`config.mk`:
```
export PLATFORM = ihp-sg13g2
export DESIGN_NAME = mem_arbiter_flat
export DESIGN_NICKNAME = d
export VERILOG_FILES = /design/src/rtl/mem_arbiter_if.sv /design/src/rtl/mem_arbiter.sv /design/src/flat_wrapper.sv
export SDC_FILE = /design/constraint.sdc
export NUM_CORES = 1
export LEC_CHECK = 0
export BUFFER_PORTS_ARGS = -buffer_cell sg13g2_buf_2
export CAP_MARGIN = 20
export CELL_PAD_IN_SITES_DETAIL_PLACEMENT = 2
export CELL_PAD_IN_SITES_GLOBAL_PLACEMENT = 2
export CORE_MARGIN = 20
export CORE_UTILIZATION = 30
export DETAILED_ROUTE_END_ITERATION = 12
export HOLD_SLACK_MARGIN = 0.1
export PLACE_DENSITY = 0.81
export SETUP_SLACK_MARGIN = 0.3
export SYNTH_ARGS = -nofsm -noshare
export SYNTH_HDL_FRONTEND = slang
export SYNTH_SLANG_ARGS = --single-unit
```
`constraint.sdc`:
```
create_clock -name clk -period 1.7 [get_ports clk]
set_input_delay 0 -clock clk [delete_from_list [all_inputs] [get_ports clk]]
set_output_delay 0 -clock clk [all_outputs]
set_load 0.01 [all_outputs]
```
`src/rtl/mem_arbiter_if.sv`:
```
// Bundle of fetch-port, data-port and memory-side signals around the shared-memory arbiter.
// The arbiter uses the master modport; the pipeline/memory environment uses slave.
interface mem_arbiter_if #(
  parameter int ADDR_W = 32,
  parameter int DATA_W = 32
);
  logic              if_req;
  logic [ADDR_W-1:0] if_addr;
  logic              if_ready;
  logic [DATA_W-1:0] if_rdata;

  logic              d_req;
  logic              d_we;
  logic [ADDR_W-1:0] d_addr;
  logic [DATA_W-1:0] d_wdata;
  logic              d_ready;
  logic [DATA_W-1:0] d_rdata;

  logic              mem_en;
  logic              mem_we;
  logic [ADDR_W-1:0] mem_addr;
  logic [DATA_W-1:0] mem_wdata;
  logic [DATA_W-1:0] mem_rdata;

  logic              busy;

  modport master (
    input  if_req, if_addr,
    input  d_req, d_we, d_addr, d_wdata,
    input  mem_rdata,
    output if_ready, if_rdata,
    output d_ready, d_rdata,
    output mem_en, mem_we, mem_addr, mem_wdata,
    output busy
  );

  modport slave (
    output if_req, if_addr,
    output d_req, d_we, d_addr, d_wdata,
    output mem_rdata,
    input  if_ready, if_rdata,
    input  d_ready, d_rdata,
    input  mem_en, mem_we, mem_addr, mem_wdata,
    input  busy
  );
endinterface

```
`src/rtl/mem_arbiter.sv`:
```
// Serialises fetch (I) and load/store (D) requests onto one fixed-latency single-port memory.
// Define ARB_RR_EN for round-robin tie-breaking; default build gives D fixed priority over I.
module mem_arbiter #(
  parameter int ADDR_W  = 32,
  parameter int DATA_W  = 32,
  parameter int LATENCY = 2
) (
  input  logic          clk,
  input  logic          reset,
  mem_arbiter_if.master bus
);

  localparam int CNT_W = $clog2(LATENCY + 1);

  localparam logic [1:0] ST_IDLE = 2'd0;
  localparam logic [1:0] ST_BUSY = 2'd1;
  localparam logic [1:0] ST_DONE = 2'd2;

  localparam logic OWN_I = 1'b0;
  localparam logic OWN_D = 1'b1;

  localparam logic [CNT_W-1:0] CNT_LOAD = CNT_W'(LATENCY);
  localparam logic [CNT_W-1:0] CNT_ONE  = CNT_W'(1);
  localparam logic [CNT_W-1:0] CNT_ZERO = {CNT_W{1'b0}};

  logic [1:0]        state_r;
  logic [1:0]        state_nxt_s;
  logic [CNT_W-1:0]  count_r;
  logic [CNT_W-1:0]  count_nxt_s;
  logic              owner_r;
  logic              we_r;
  logic              grant_s;
  logic              sample_s;
  logic              pick_d_s;

  logic              mem_en_r;
  logic              mem_we_r;
  logic [ADDR_W-1:0] mem_addr_r;
  logic [DATA_W-1:0] mem_wdata_r;
  logic              if_ready_r;
  logic [DATA_W-1:0] if_rdata_r;
  logic              d_ready_r;
  logic [DATA_W-1:0] d_rdata_r;
  logic              busy_r;

`ifdef ARB_RR_EN
  logic              last_grant_r;
`endif

  // Owner selection for a grant taken in IDLE.
  always_comb begin
    pick_d_s = 1'b0;
    if (bus.d_req && bus.if_req) begin
`ifdef ARB_RR_EN
      pick_d_s = (last_grant_r == OWN_I);
`else
      pick_d_s = 1'b1;
`endif
    end else if (bus.d_req) begin
      pick_d_s = 1'b1;
    end else begin
      pick_d_s = 1'b0;
    end
  end

  // Next-state logic; the strobe cycle does not count so that count==1 marks valid read data.
  always_comb begin
    state_nxt_s = state_r;
    count_nxt_s = count_r;
    grant_s     = 1'b0;
    sample_s    = 1'b0;
    case (state_r)
      ST_IDLE: begin
        if (bus.if_req || bus.d_req) begin
          grant_s     = 1'b1;
          count_nxt_s = CNT_LOAD;
          state_nxt_s = ST_BUSY;
        end else begin
          state_nxt_s = ST_IDLE;
        end
      end
      ST_BUSY: begin
        if (mem_en_r) begin
          count_nxt_s = count_r;
        end else if (count_r == CNT_ONE) begin
          sample_s    = 1'b1;
          count_nxt_s = count_r - CNT_ONE;
          state_nxt_s = ST_DONE;
        end else begin
          count_nxt_s = count_r - CNT_ONE;
        end
      end
      ST_DONE: begin
        state_nxt_s = ST_IDLE;
      end
      default: begin
        state_nxt_s = ST_IDLE;
        count_nxt_s = CNT_ZERO;
      end
    endcase
  end

  // Control state: FSM, latency counter and the owner/direction of the access in flight.
  always_ff @(posedge clk or negedge reset) begin
    if (!reset) begin
      state_r <= ST_IDLE;
      count_r <= CNT_ZERO;
      owner_r <= OWN_I;
      we_r    <= 1'b0;
    end else begin
      state_r <= state_nxt_s;
      count_r <= count_nxt_s;
      if (grant_s) begin
        owner_r <= pick_d_s ? OWN_D : OWN_I;
        we_r    <= pick_d_s & bus.d_we;
      end
    end
  end

`ifdef ARB_RR_EN
  // Round-robin history: remembers who won the most recent grant.
  always_ff @(posedge clk or negedge reset) begin
    if (!reset) begin
      last_grant_r <= OWN_I;
    end else if (grant_s) begin
      last_grant_r <= pick_d_s ? OWN_D : OWN_I;
    end
  end
`endif

  // Memory-side registers: single-cycle strobe, address/data latched at grant.
  always_ff @(posedge clk or negedge reset) begin
    if (!reset) begin
      mem_en_r    <= 1'b0;
      mem_we_r    <= 1'b0;
      mem_addr_r  <= {ADDR_W{1'b0}};
      mem_wdata_r <= {DATA_W{1'b0}};
    end else begin
      mem_en_r <= grant_s;
      mem_we_r <= grant_s & pick_d_s & bus.d_we;
      if (grant_s) begin
        mem_addr_r <= pick_d_s ? bus.d_addr : bus.if_addr;
        if (pick_d_s) begin
          mem_wdata_r <= bus.d_wdata;
        end
      end
    end
  end

  // Port-side registers: ready pulses land in DONE, read data is held until the next completion.
  always_ff @(posedge clk or negedge reset) begin
    if (!reset) begin
      if_ready_r <= 1'b0;
      if_rdata_r <= {DATA_W{1'b0}};
      d_ready_r  <= 1'b0;
      d_rdata_r  <= {DATA_W{1'b0}};
      busy_r     <= 1'b0;
    end else begin
      if_ready_r <= sample_s & (owner_r == OWN_I);
      d_ready_r  <= sample_s & (owner_r == OWN_D);
      busy_r     <= (state_nxt_s != ST_IDLE);
      if (sample_s && (owner_r == OWN_I)) begin
        if_rdata_r <= bus.mem_rdata;
      end
      // Stores complete with a pulse but leave the load result untouched.
      if (sample_s && (owner_r == OWN_D) && !we_r) begin
        d_rdata_r <= bus.mem_rdata;
      end
    end
  end

  assign bus.mem_en    = mem_en_r;
  assign bus.mem_we    = mem_we_r;
  assign bus.mem_addr  = mem_addr_r;
  assign bus.mem_wdata = mem_wdata_r;
  assign bus.if_ready  = if_ready_r;
  assign bus.if_rdata  = if_rdata_r;
  assign bus.d_ready   = d_ready_r;
  assign bus.d_rdata   = d_rdata_r;
  assign bus.busy      = busy_r;

endmodule

```
`src/flat_wrapper.sv`:
```
// flat-port wrapper written by rule: the top's interface ports become plain ports
module mem_arbiter_flat 
#(
  parameter int ADDR_W  = 32,
  parameter int DATA_W  = 32,
  parameter int LATENCY = 2
)
  (clk, reset, bus_if_req, bus_if_addr, bus_d_req, bus_d_we, bus_d_addr, bus_d_wdata, bus_mem_rdata, bus_if_ready, bus_if_rdata, bus_d_ready, bus_d_rdata, bus_mem_en, bus_mem_we, bus_mem_addr, bus_mem_wdata, bus_busy);
  mem_arbiter_if #(.ADDR_W(ADDR_W), .DATA_W(DATA_W)) bus_i ();
  input  logic clk;
  input  logic reset;
  input wire logic [$bits(bus_i.if_req)-1:0] bus_if_req;
  input wire logic [$bits(bus_i.if_addr)-1:0] bus_if_addr;
  input wire logic [$bits(bus_i.d_req)-1:0] bus_d_req;
  input wire logic [$bits(bus_i.d_we)-1:0] bus_d_we;
  input wire logic [$bits(bus_i.d_addr)-1:0] bus_d_addr;
  input wire logic [$bits(bus_i.d_wdata)-1:0] bus_d_wdata;
  input wire logic [$bits(bus_i.mem_rdata)-1:0] bus_mem_rdata;
  output wire logic [$bits(bus_i.if_ready)-1:0] bus_if_ready;
  output wire logic [$bits(bus_i.if_rdata)-1:0] bus_if_rdata;
  output wire logic [$bits(bus_i.d_ready)-1:0] bus_d_ready;
  output wire logic [$bits(bus_i.d_rdata)-1:0] bus_d_rdata;
  output wire logic [$bits(bus_i.mem_en)-1:0] bus_mem_en;
  output wire logic [$bits(bus_i.mem_we)-1:0] bus_mem_we;
  output wire logic [$bits(bus_i.mem_addr)-1:0] bus_mem_addr;
  output wire logic [$bits(bus_i.mem_wdata)-1:0] bus_mem_wdata;
  output wire logic [$bits(bus_i.busy)-1:0] bus_busy;
  assign bus_i.if_req = bus_if_req;
  assign bus_i.if_addr = bus_if_addr;
  assign bus_i.d_req = bus_d_req;
  assign bus_i.d_we = bus_d_we;
  assign bus_i.d_addr = bus_d_addr;
  assign bus_i.d_wdata = bus_d_wdata;
  assign bus_i.mem_rdata = bus_mem_rdata;
  assign bus_if_ready = bus_i.if_ready;
  assign bus_if_rdata = bus_i.if_rdata;
  assign bus_d_ready = bus_i.d_ready;
  assign bus_d_rdata = bus_i.d_rdata;
  assign bus_mem_en = bus_i.mem_en;
  assign bus_mem_we = bus_i.mem_we;
  assign bus_mem_addr = bus_i.mem_addr;
  assign bus_mem_wdata = bus_i.mem_wdata;
  assign bus_busy = bus_i.busy;
  mem_arbiter #(.ADDR_W(ADDR_W), .DATA_W(DATA_W), .LATENCY(LATENCY)) u_core (.clk(clk), .reset(reset), .bus(bus_i));
endmodule
```
==> PnR_summary.wiki, run 1 <==
{| class="wikitable"
! Metric !! Value
|-
| Worst Path Class, Setup || input port to flop
|-
| Maximum vdd drop || 0.00940 V
|-
| Worst skew pair latency || around 0.37 ns
|-
| Total DRC errors in the routed layout || 0
|-
| Register area || a little under 7000 sq um
|-
| Largest net degree at the start of global routing || 17
|-
| Number of placement rows || 48
|-
| Final worst-path cycle share || between 80% and 90%
|-
| Final Critical Period || 1.38 ns
|-
| Antenna diode instance count || 0
|-
| Worst EP arrival || 1.63 ns
|-
| Clock buffer count from CTS || 49
|-
| Clock-pin slew of the registers on the worst-case setup and hold paths || 0.03 ns
|-
| Final-report hold violation count || 0
|-
| TritonCTS clock tree || built
|-
| Proportion of layout cells with a drive suffix above 1 || ~40%
|-
| Max-fanout violation count || 1
|-
| Grt ovf || 0
|-
| Die boundary height || between 200 and 250 microns
|-
| Weighted congestion reported at the end of routability-driven placement || 0.600
|-
| Unrepaired setup endpoints after global routing || yes
|-
| Power density over the cells || 907 nW/um^2
|-
| Floorplan die area || 50,700 sq um
|-
| Share of the synthesized area in the top cell type || 66.2%
|-
| Library cell occupying the most area in the post-synthesis netlist || sg13g2_dfrbpq_1
|-
| Root buffer cell || sg13g2_buf_8
|-
| Aggregate routed wire length || 33.6 mm
|-
| Most frequent cell after synthesis || sg13g2_mux2_1
|-
| Initial cell density of the core || 30.7%
|-
| Number of endpoints failing setup at the final stage || 0
|-
| Placed wire-length estimate after detailed placement || 22.2 mm
|-
| Total routing usage reported by global routing || 8.73%
|-
| First-pass detailed-route iteration total || 4
|-
| Crit path launch type || input port
|-
| Number of unique standard cell types used by synthesis || 27
|-
| Antenna-violating nets left || 0
|-
| Leakage power of the design || 1.21 uW
|-
| Number of instances in the synthesized netlist || 351
|-
| Number of storage elements in the synthesis netlist || 139
|-
| Remaining max-slew budget at the tightest pin || around 86%
|-
| Synth Flop Type || sg13g2_dfrbpq_1
|-
| DRC marker count from the first detailed-route iteration || 195
|-
| Nets in the synthesized netlist || 484
|-
| Required time of the worst setup path || 1.95 ns
|-
| Worst hold path type || input port to flop
|-
| Number of clock sinks seen by CTS || 139
|-
| Layout net count || 965
|-
| Placeable core region || 33,500 sq um
|-
| Commonest cells post-synth || sg13g2_mux2_1, sg13g2_dfrbpq_1, sg13g2_buf_1
|-
| Setup total negative slack || 0 ns
|-
| Largest fanout on the critical path || 8
|-
| Maximum achievable frequency || approximately 720 MHz
|-
| Avg Vias per Cell || 5.66
|-
| Syn-to-layout area delta || 61.8%
|-
| Number of global-route vias before repair || 5,318
|-
| Average routed wire per standard cell || 39.9 microns
|-
| Total area of multi-input combinational cells || 3220 sq um
|-
| Count of yosys warnings during synthesis || 1
|-
| Average footprint of a synthesized cell || 29.3 sq um
|-
| Number of max-slew violations in the final report || 0
|-
| Global-route wire length before repair || 48.1 mm
|-
| Vias || around 4,800
|-
| Run status || complete, but fails checks
|-
| Minimum hold slack || roughly 0.19 ns
|-
| Number of top-level pins || about 270
|-
| IO Port Bufs || ~270
|-
| Initial antenna violation count || 0
|-
| CTS HTree Levels || 5
|-
| Synthesized area || 10,300 sq um
|-
| Post-synthesis sequential area ratio || 66.2%
|-
| Type of destination of the critical path || flop
|-
| Max-capacitance violation count || 0
|-
| Post-layout worst setup margin || 0.319 ns
|-
| Number of tap cells added at floorplan || 0
|-
| Worst Tran Pin Value || roughly 0.34 ns
|-
| Violated checks || max-fanout violations
|-
| Longest Clk Path Bufs || 3
|-
| Largest cells by area after synthesis || sg13g2_dfrbpq_1, sg13g2_mux2_1, sg13g2_buf_8
|-
| Worst setup timing slack at the placement stage || 0.324 ns
|-
| Setup clock skew after layout || 0.0101 ns
|-
| Filler cell count in the final layout || 1,938
|-
| Die span in x || 225 microns
|}
-- kinds of logic after synthesis --
logic type | after synthesis | share of synthesized area [%]
multiplexers | 160 | 28.3
flip-flops | 139 | 66.2
AND/OR/NAND/NOR | 26 | 2.58
buffers and inverters | 22 | 2.49
AO/OA/AOI/OAI | 4 | 0.406
-- metal layers --
layer,GRT usage [%],wire [microns],up-vias
Metal5,0,0,-
Metal4,0.147,353,0
Metal3,12.0,13000,46
Metal2,24.1,20200,2364
Metal1,-,-,2346
-- stage by stage --
stage                     power, uW  instances  util (%)  cell area, sq um
after floorplan                8860        351         -             10300
after global placement        10600        647      38.3             12900
after detailed placement      10700        647      38.3             12900
after CTS                     15000        841      49.5             16600
after global routing          15700        841      49.6             16600
final                         15100        841      49.6             16600
-- registers in the layout (all words and copies together), names as in the netlist --
name                  count
u_core.bus.mem_addr      32
u_core.bus.d_ready        1
u_core.we_r               1
u_core.bus.busy           1
u_core.bus.mem_en         1
u_core.count_r            2
u_core.bus.d_rdata       32
u_core.bus.if_rdata      32
u_core.state_r            2
u_core.bus.mem_we         1
u_core.bus.mem_wdata     32
u_core.bus.if_ready       1
u_core.owner_r            1
-- cells in the final DEF (no fill, tap or decap) --
master                count
sg13g2_nor2_2             1
sg13g2_a22oi_1            1
sg13g2_dfrbpq_1         139
sg13g2_nand2b_1           5
sg13g2_nand4_1            1
sg13g2_nand3_1            1
sg13g2_buf_1             38
sg13g2_buf_2            273
sg13g2_buf_4              4
sg13g2_and3_1             1
sg13g2_nor3_1             1
sg13g2_or2_1              1
sg13g2_nand2b_2           2
sg13g2_a21o_1             1
sg13g2_buf_8             34
sg13g2_buf_16            16
sg13g2_mux2_2             2
sg13g2_dlygate4sd3_1    134
sg13g2_nand2_1            3
sg13g2_inv_1             12
sg13g2_o21ai_1            2
sg13g2_mux2_1           158
sg13g2_nor2b_1            1
sg13g2_nor2_1             3
sg13g2_and2_1             2
sg13g2_nor4_2             2
sg13g2_nand3b_1           2
sg13g2_inv_2              1
-- power breakdown --
| part | switching (uW) | internal, uW |
|---|---|---|
| registers | 663 | 6620 |
| logic | 1620 | 2160 |
| clock network | 1210 | 2810 |
| total | 3500 | 11600 |
-- path summary, 6_finish.rpt --
path                       slack [ns]                        to  depth (start not counted)         startpoint
min in group asynchronous        0.40   u_core.bus.if_rdata[24]                          3              reset
hold / removal                   0.19  u_core.bus.mem_wdata[11]                          3    bus_d_wdata[11]
max in group asynchronous        0.79   u_core.bus.if_rdata[26]                          5              reset
setup / recovery                 0.32   u_core.bus.mem_addr[12]                          7          bus_d_req
hold reg to reg                  0.31               u_core.we_r                          1        u_core.we_r
setup reg to reg                 0.39    u_core.bus.d_rdata[20]                          5  u_core.state_r[1]
-- cell type report --
cell class	instances	area share (%)
sequential	139	40.9
clock buffer	49	9.04
inverter	2	0.0764
multi-input combinational	190	19.4
timing repair buffer	450	30.2
clock inverter	11	0.360
-- worst max-delay path, stage by stage --
cell and delay, ns:
sg13g2_dlygate4sd3_1 0.36, sg13g2_buf_2 0.10, sg13g2_buf_1 0.21, sg13g2_buf_2 0.22
sg13g2_mux2_1 0.20, sg13g2_dlygate4sd3_1 0.41, sg13g2_mux2_1 0.14
-- what timing repair did --
action,CTS,global route
hold endpoints to repair,156,0
resized for setup,0,8
setup buffers,0,0
hold buffers,134,0
setup endpoints to repair,0,52
Note: power is estimated with default switching activity, not from simulation.
==> inputs of run 2 (changes only) <==
- ABC_AREA: default -> 1
- PLACE_DENSITY: 0.81 -> 0.86
- clock period: 1.7 -> 1.3 ns (I/O delays scaled with it)
==> run 2 against run 1 <==
The run still ends with max-fanout violations unresolved; sequential power increased by 32%; die area increased by 2.8%; clock power increased by 33%; critical path type is now flop to flop; critical endpoint is now u_core.bus.if_rdata[7].
==> PnR_summary.wiki, run 2 <==
{| class="wikitable"
! Metric !! Value
|-
| Run status || complete, but fails checks
|-
| Violated checks || max-fanout violations
|-
| Largest fanout on the critical path || 8
|-
| Remaining max-slew budget at the tightest pin || around nine tenths
|-
| Crit path launch type || flop
|-
| Post-synthesis sequential area ratio || 64.1%
|-
| Maximum vdd drop || 0.0175 V
|-
| Synthesized area || 10,600 sq um
|-
| Average routed wire per standard cell || 36.9 microns
|-
| Weighted congestion reported at the end of routability-driven placement || 0.551
|-
| Root buffer cell || sg13g2_buf_8
|-
| Reg2Reg Depth || 7
|-
| Proportion of layout cells with a drive suffix above 1 || 36.5%
|-
| Largest net degree at the start of global routing || 17
|-
| Final-report hold violation count || 0
|-
| Power, Total || between 20,000 and 25,000 uW
|-
| Type of destination of the critical path || flop
|-
| Max-fanout violation count || 1
|-
| Post-synthesis compound-gate area fraction || 8.91%
|-
| Number of clock sinks seen by CTS || 139
|-
| Average footprint of a synthesized cell || 19.0 sq um
|-
| Number of global-route vias before repair || 6,569
|-
| Leakage power of the design || 1.22 uW
|-
| Clock buffer count from CTS || 49
|-
| Final Critical Period || 1.05 ns
|-
| Library cell occupying the most area in the post-synthesis netlist || sg13g2_dfrbpq_1
|-
| Floorplan die area || 52,100 sq um
|-
| FF-to-FF Start || u_core.count_r[1]
|-
| Worst hold path type || input port to flop
|-
| Buf/Inv on CP || 3
|-
| Count of yosys warnings during synthesis || 1
|-
| Master of the slowest instance on the critical path || sg13g2_dfrbpq_2
|-
| Layout net count || 1,213
|-
| Number of placement rows || 49
|-
| Antenna-violating nets left || 0
|-
| Critical Path, Cell by Cell || inv_2 -> nand3_1 -> nor2_2 -> nand2_2 -> buf_8 -> buf_16 -> o21ai_1
|-
| Area fraction in and, or, nand and nor cells after synthesis || approximately 15%
|-
| Share of the synthesized area in the top cell type || 64.1%
|-
| Largest cells by area after synthesis || sg13g2_dfrbpq_1, sg13g2_nand2_1, sg13g2_o21ai_1
|-
| Required time of the worst setup path || between 1.5 and 2 ns
|-
| Number of unique standard cell types used by synthesis || 22
|-
| Placeable core region || ~35,000 sq um
|-
| Proportion of synthesized area in mux cells || 5.46%
|-
| Post-route insts no fill || 1,089
|-
| Final worst-path cycle share || 80.8%
|-
| Area of placed instances || 13,300 sq um
|-
| Total DRC errors in the routed layout || 0
|-
| Initial antenna violation count || 0
|-
| Global-route wire length before repair || 56.4 mm
|-
| Synth Flop Type || sg13g2_dfrbpq_1
|-
| CTS HTree Levels || 5
|-
| Maximum achievable frequency || 952 MHz
|-
| Most frequent cell after synthesis || sg13g2_dfrbpq_1
|-
| Worst skew pair latency || 0.38 ns
|-
| Number of top-level pins || 266
|-
| Post-placement cell count || 876
|-
| Longest Clk Path Bufs || 3
|-
| DRC marker count from the first detailed-route iteration || 322
|-
| Largest family of logic cells by synthesized area || simple AND/OR/NAND/NOR gates
|-
| Most common cell after layout, fill and taps aside || sg13g2_buf_2
|-
| Worst hold path stage count || 5
|-
| Die boundary height || 228 microns
|-
| Number of tap cells added at floorplan || 0
|-
| Die span in x || about 230 microns
|-
| Cell type group with the largest total delay on the critical path || simple AND/OR/NAND/NOR gates
|-
| Largest stage delay, worst path || 0.19 ns
|-
| Worst EP arrival || 1.28 ns
|-
| Setup clock skew after layout || 0.0122 ns
|-
| Syn-to-layout area delta || 66.1%
|-
| Number of storage elements in the synthesis netlist || 139
|-
| Commonest cells after routing, fill and taps aside || sg13g2_buf_2, sg13g2_dfrbpq_1, sg13g2_dlygate4sd3_1
|-
| Share of the synthesized netlist area taken by xor and xnor gates || 0.137%
|-
| Launch point of the worst hold path || bus_d_req
|-
| Clock-pin slew of the registers on the worst-case setup and hold paths || about 0.03 ns
|-
| Nets in the synthesized netlist || 693
|-
| First-pass detailed-route iteration total || 4
|-
| TritonCTS clock tree || built
|-
| End of the worst register-to-register path || u_core.bus.if_rdata[7]
|-
| Worst Tran Pin Value || 0.249 ns
|-
| Total routing usage reported by global routing || under 10%
|-
| Grt ovf || 0
|-
| Antenna diode instance count || 0
|-
| Placed wire-length estimate after detailed placement || 25.1 mm
|-
| Flop2flop setup slack || 0.25 ns
|-
| Worst Path Class, Setup || flop to flop
|-
| Avg Vias per Cell || between 5 and 6
|-
| Number of instances in the synthesized netlist || 560
|-
| Vias || 6,151
|-
| Power density over the cells || 1180 nW/um^2
|-
| Aggregate routed wire length || between 40 and 50 mm
|-
| Setup total negative slack || 0 ns
|-
| Max-capacitance violation count || 0
|-
| Commonest cells post-synth || sg13g2_dfrbpq_1, sg13g2_nand2_1, sg13g2_o21ai_1
|-
| Initial cell density of the core || 30.6%
|-
| Worst Hold End || u_core.bus.busy
|-
| Number of max-slew violations in the final report || 0
|-
| Unrepaired setup endpoints after global routing || yes
|-
| IO Port Bufs || 265
|-
| Area of all placed cells without fillers || 17,700 sq um
|-
| Number of endpoints failing setup at the final stage || 0
|}
-- run 2: worst max-delay path by stage --
| stage | startpoint | endpoint | slack (ns) | cells after the start |
|---|---|---|---|---|
| floorplan | u_core.state_r[0] | u_core.bus.d_rdata[10] | 0.35 | 7 |
| global placement | u_core.state_r[0] | u_core.bus.if_rdata[8] | 0.20 | 8 |
| detailed placement | u_core.state_r[0] | u_core.bus.d_rdata[12] | 0.12 | 7 |
| CTS | u_core.state_r[1] | u_core.bus.mem_addr[3] | 0.27 | 6 |
| global route | u_core.count_r[1] | u_core.bus.if_rdata[5] | 0.20 | 7 |
| finish | u_core.count_r[1] | u_core.bus.if_rdata[7] | 0.25 | 7 |
-- run 2: per-layer routing --
metal | GRT usage, % | wire length [microns] | vias to the layer above
Metal5 | 0 | 0 | -
Metal4 | 0.585 | 1110 | 0
Metal3 | 12.4 | 14300 | 117
Metal2 | 28.2 | 24700 | 3042
Metal1 | - | - | 2992
-- run 2: area by class of cell --
type                            count  area, sq um
Fill cell                        2109        17100
Inverter                           41          241
Clock inverter                     11         59.9
Sequential cell                   139         6820
Clock buffer                       49         1500
Multi-Input combinational cell    344         3230
Timing Repair Buffer              505         5800
-- run 2: tightest hold or removal path: stages --
cell and delay (ns):
sg13g2_buf_2 0.09, sg13g2_o21ai_1 0.11, sg13g2_buf_1 0.10, sg13g2_buf_2 0.10, sg13g2_nand2_1 0.05
-- run 2: power by group --
group / switching [uW] / internal [uW] / total (uW)
clock network: 1660 / 3670 / 5340
logic: 3060 / 2870 / 5930
registers: 858 / 8740 / 9600
-- run 2: stage by stage --
stage,hold WS [ns],util (%),setup WS [ns]
final,0.152,50.8,0.250
after detailed placement,0.186,38.3,0.115
after floorplan,0.0970,-,0.350
after CTS,0.133,49.4,0.272
after global placement,0.182,38.3,0.203
after global routing,0.155,50.8,0.203
-- run 2: repair_timing --
| action | in CTS | in global routing |
|---|---|---|
| setup buffers | 5 | 16 |
| setup endpoints to repair | 125 | 121 |
| gates resized for setup | 32 | 65 |
| hold buffers | 132 | 0 |
| hold endpoints to repair | 151 | 0 |
| pin swaps | 4 | 18 |
-- run 2: cells by family after synthesis --
group / after synthesis
XOR/XNOR: 1
AO/OA/AOI/OAI: 104
flip-flops: 139
multiplexers: 32
buffers and inverters: 77
AND/OR/NAND/NOR: 207
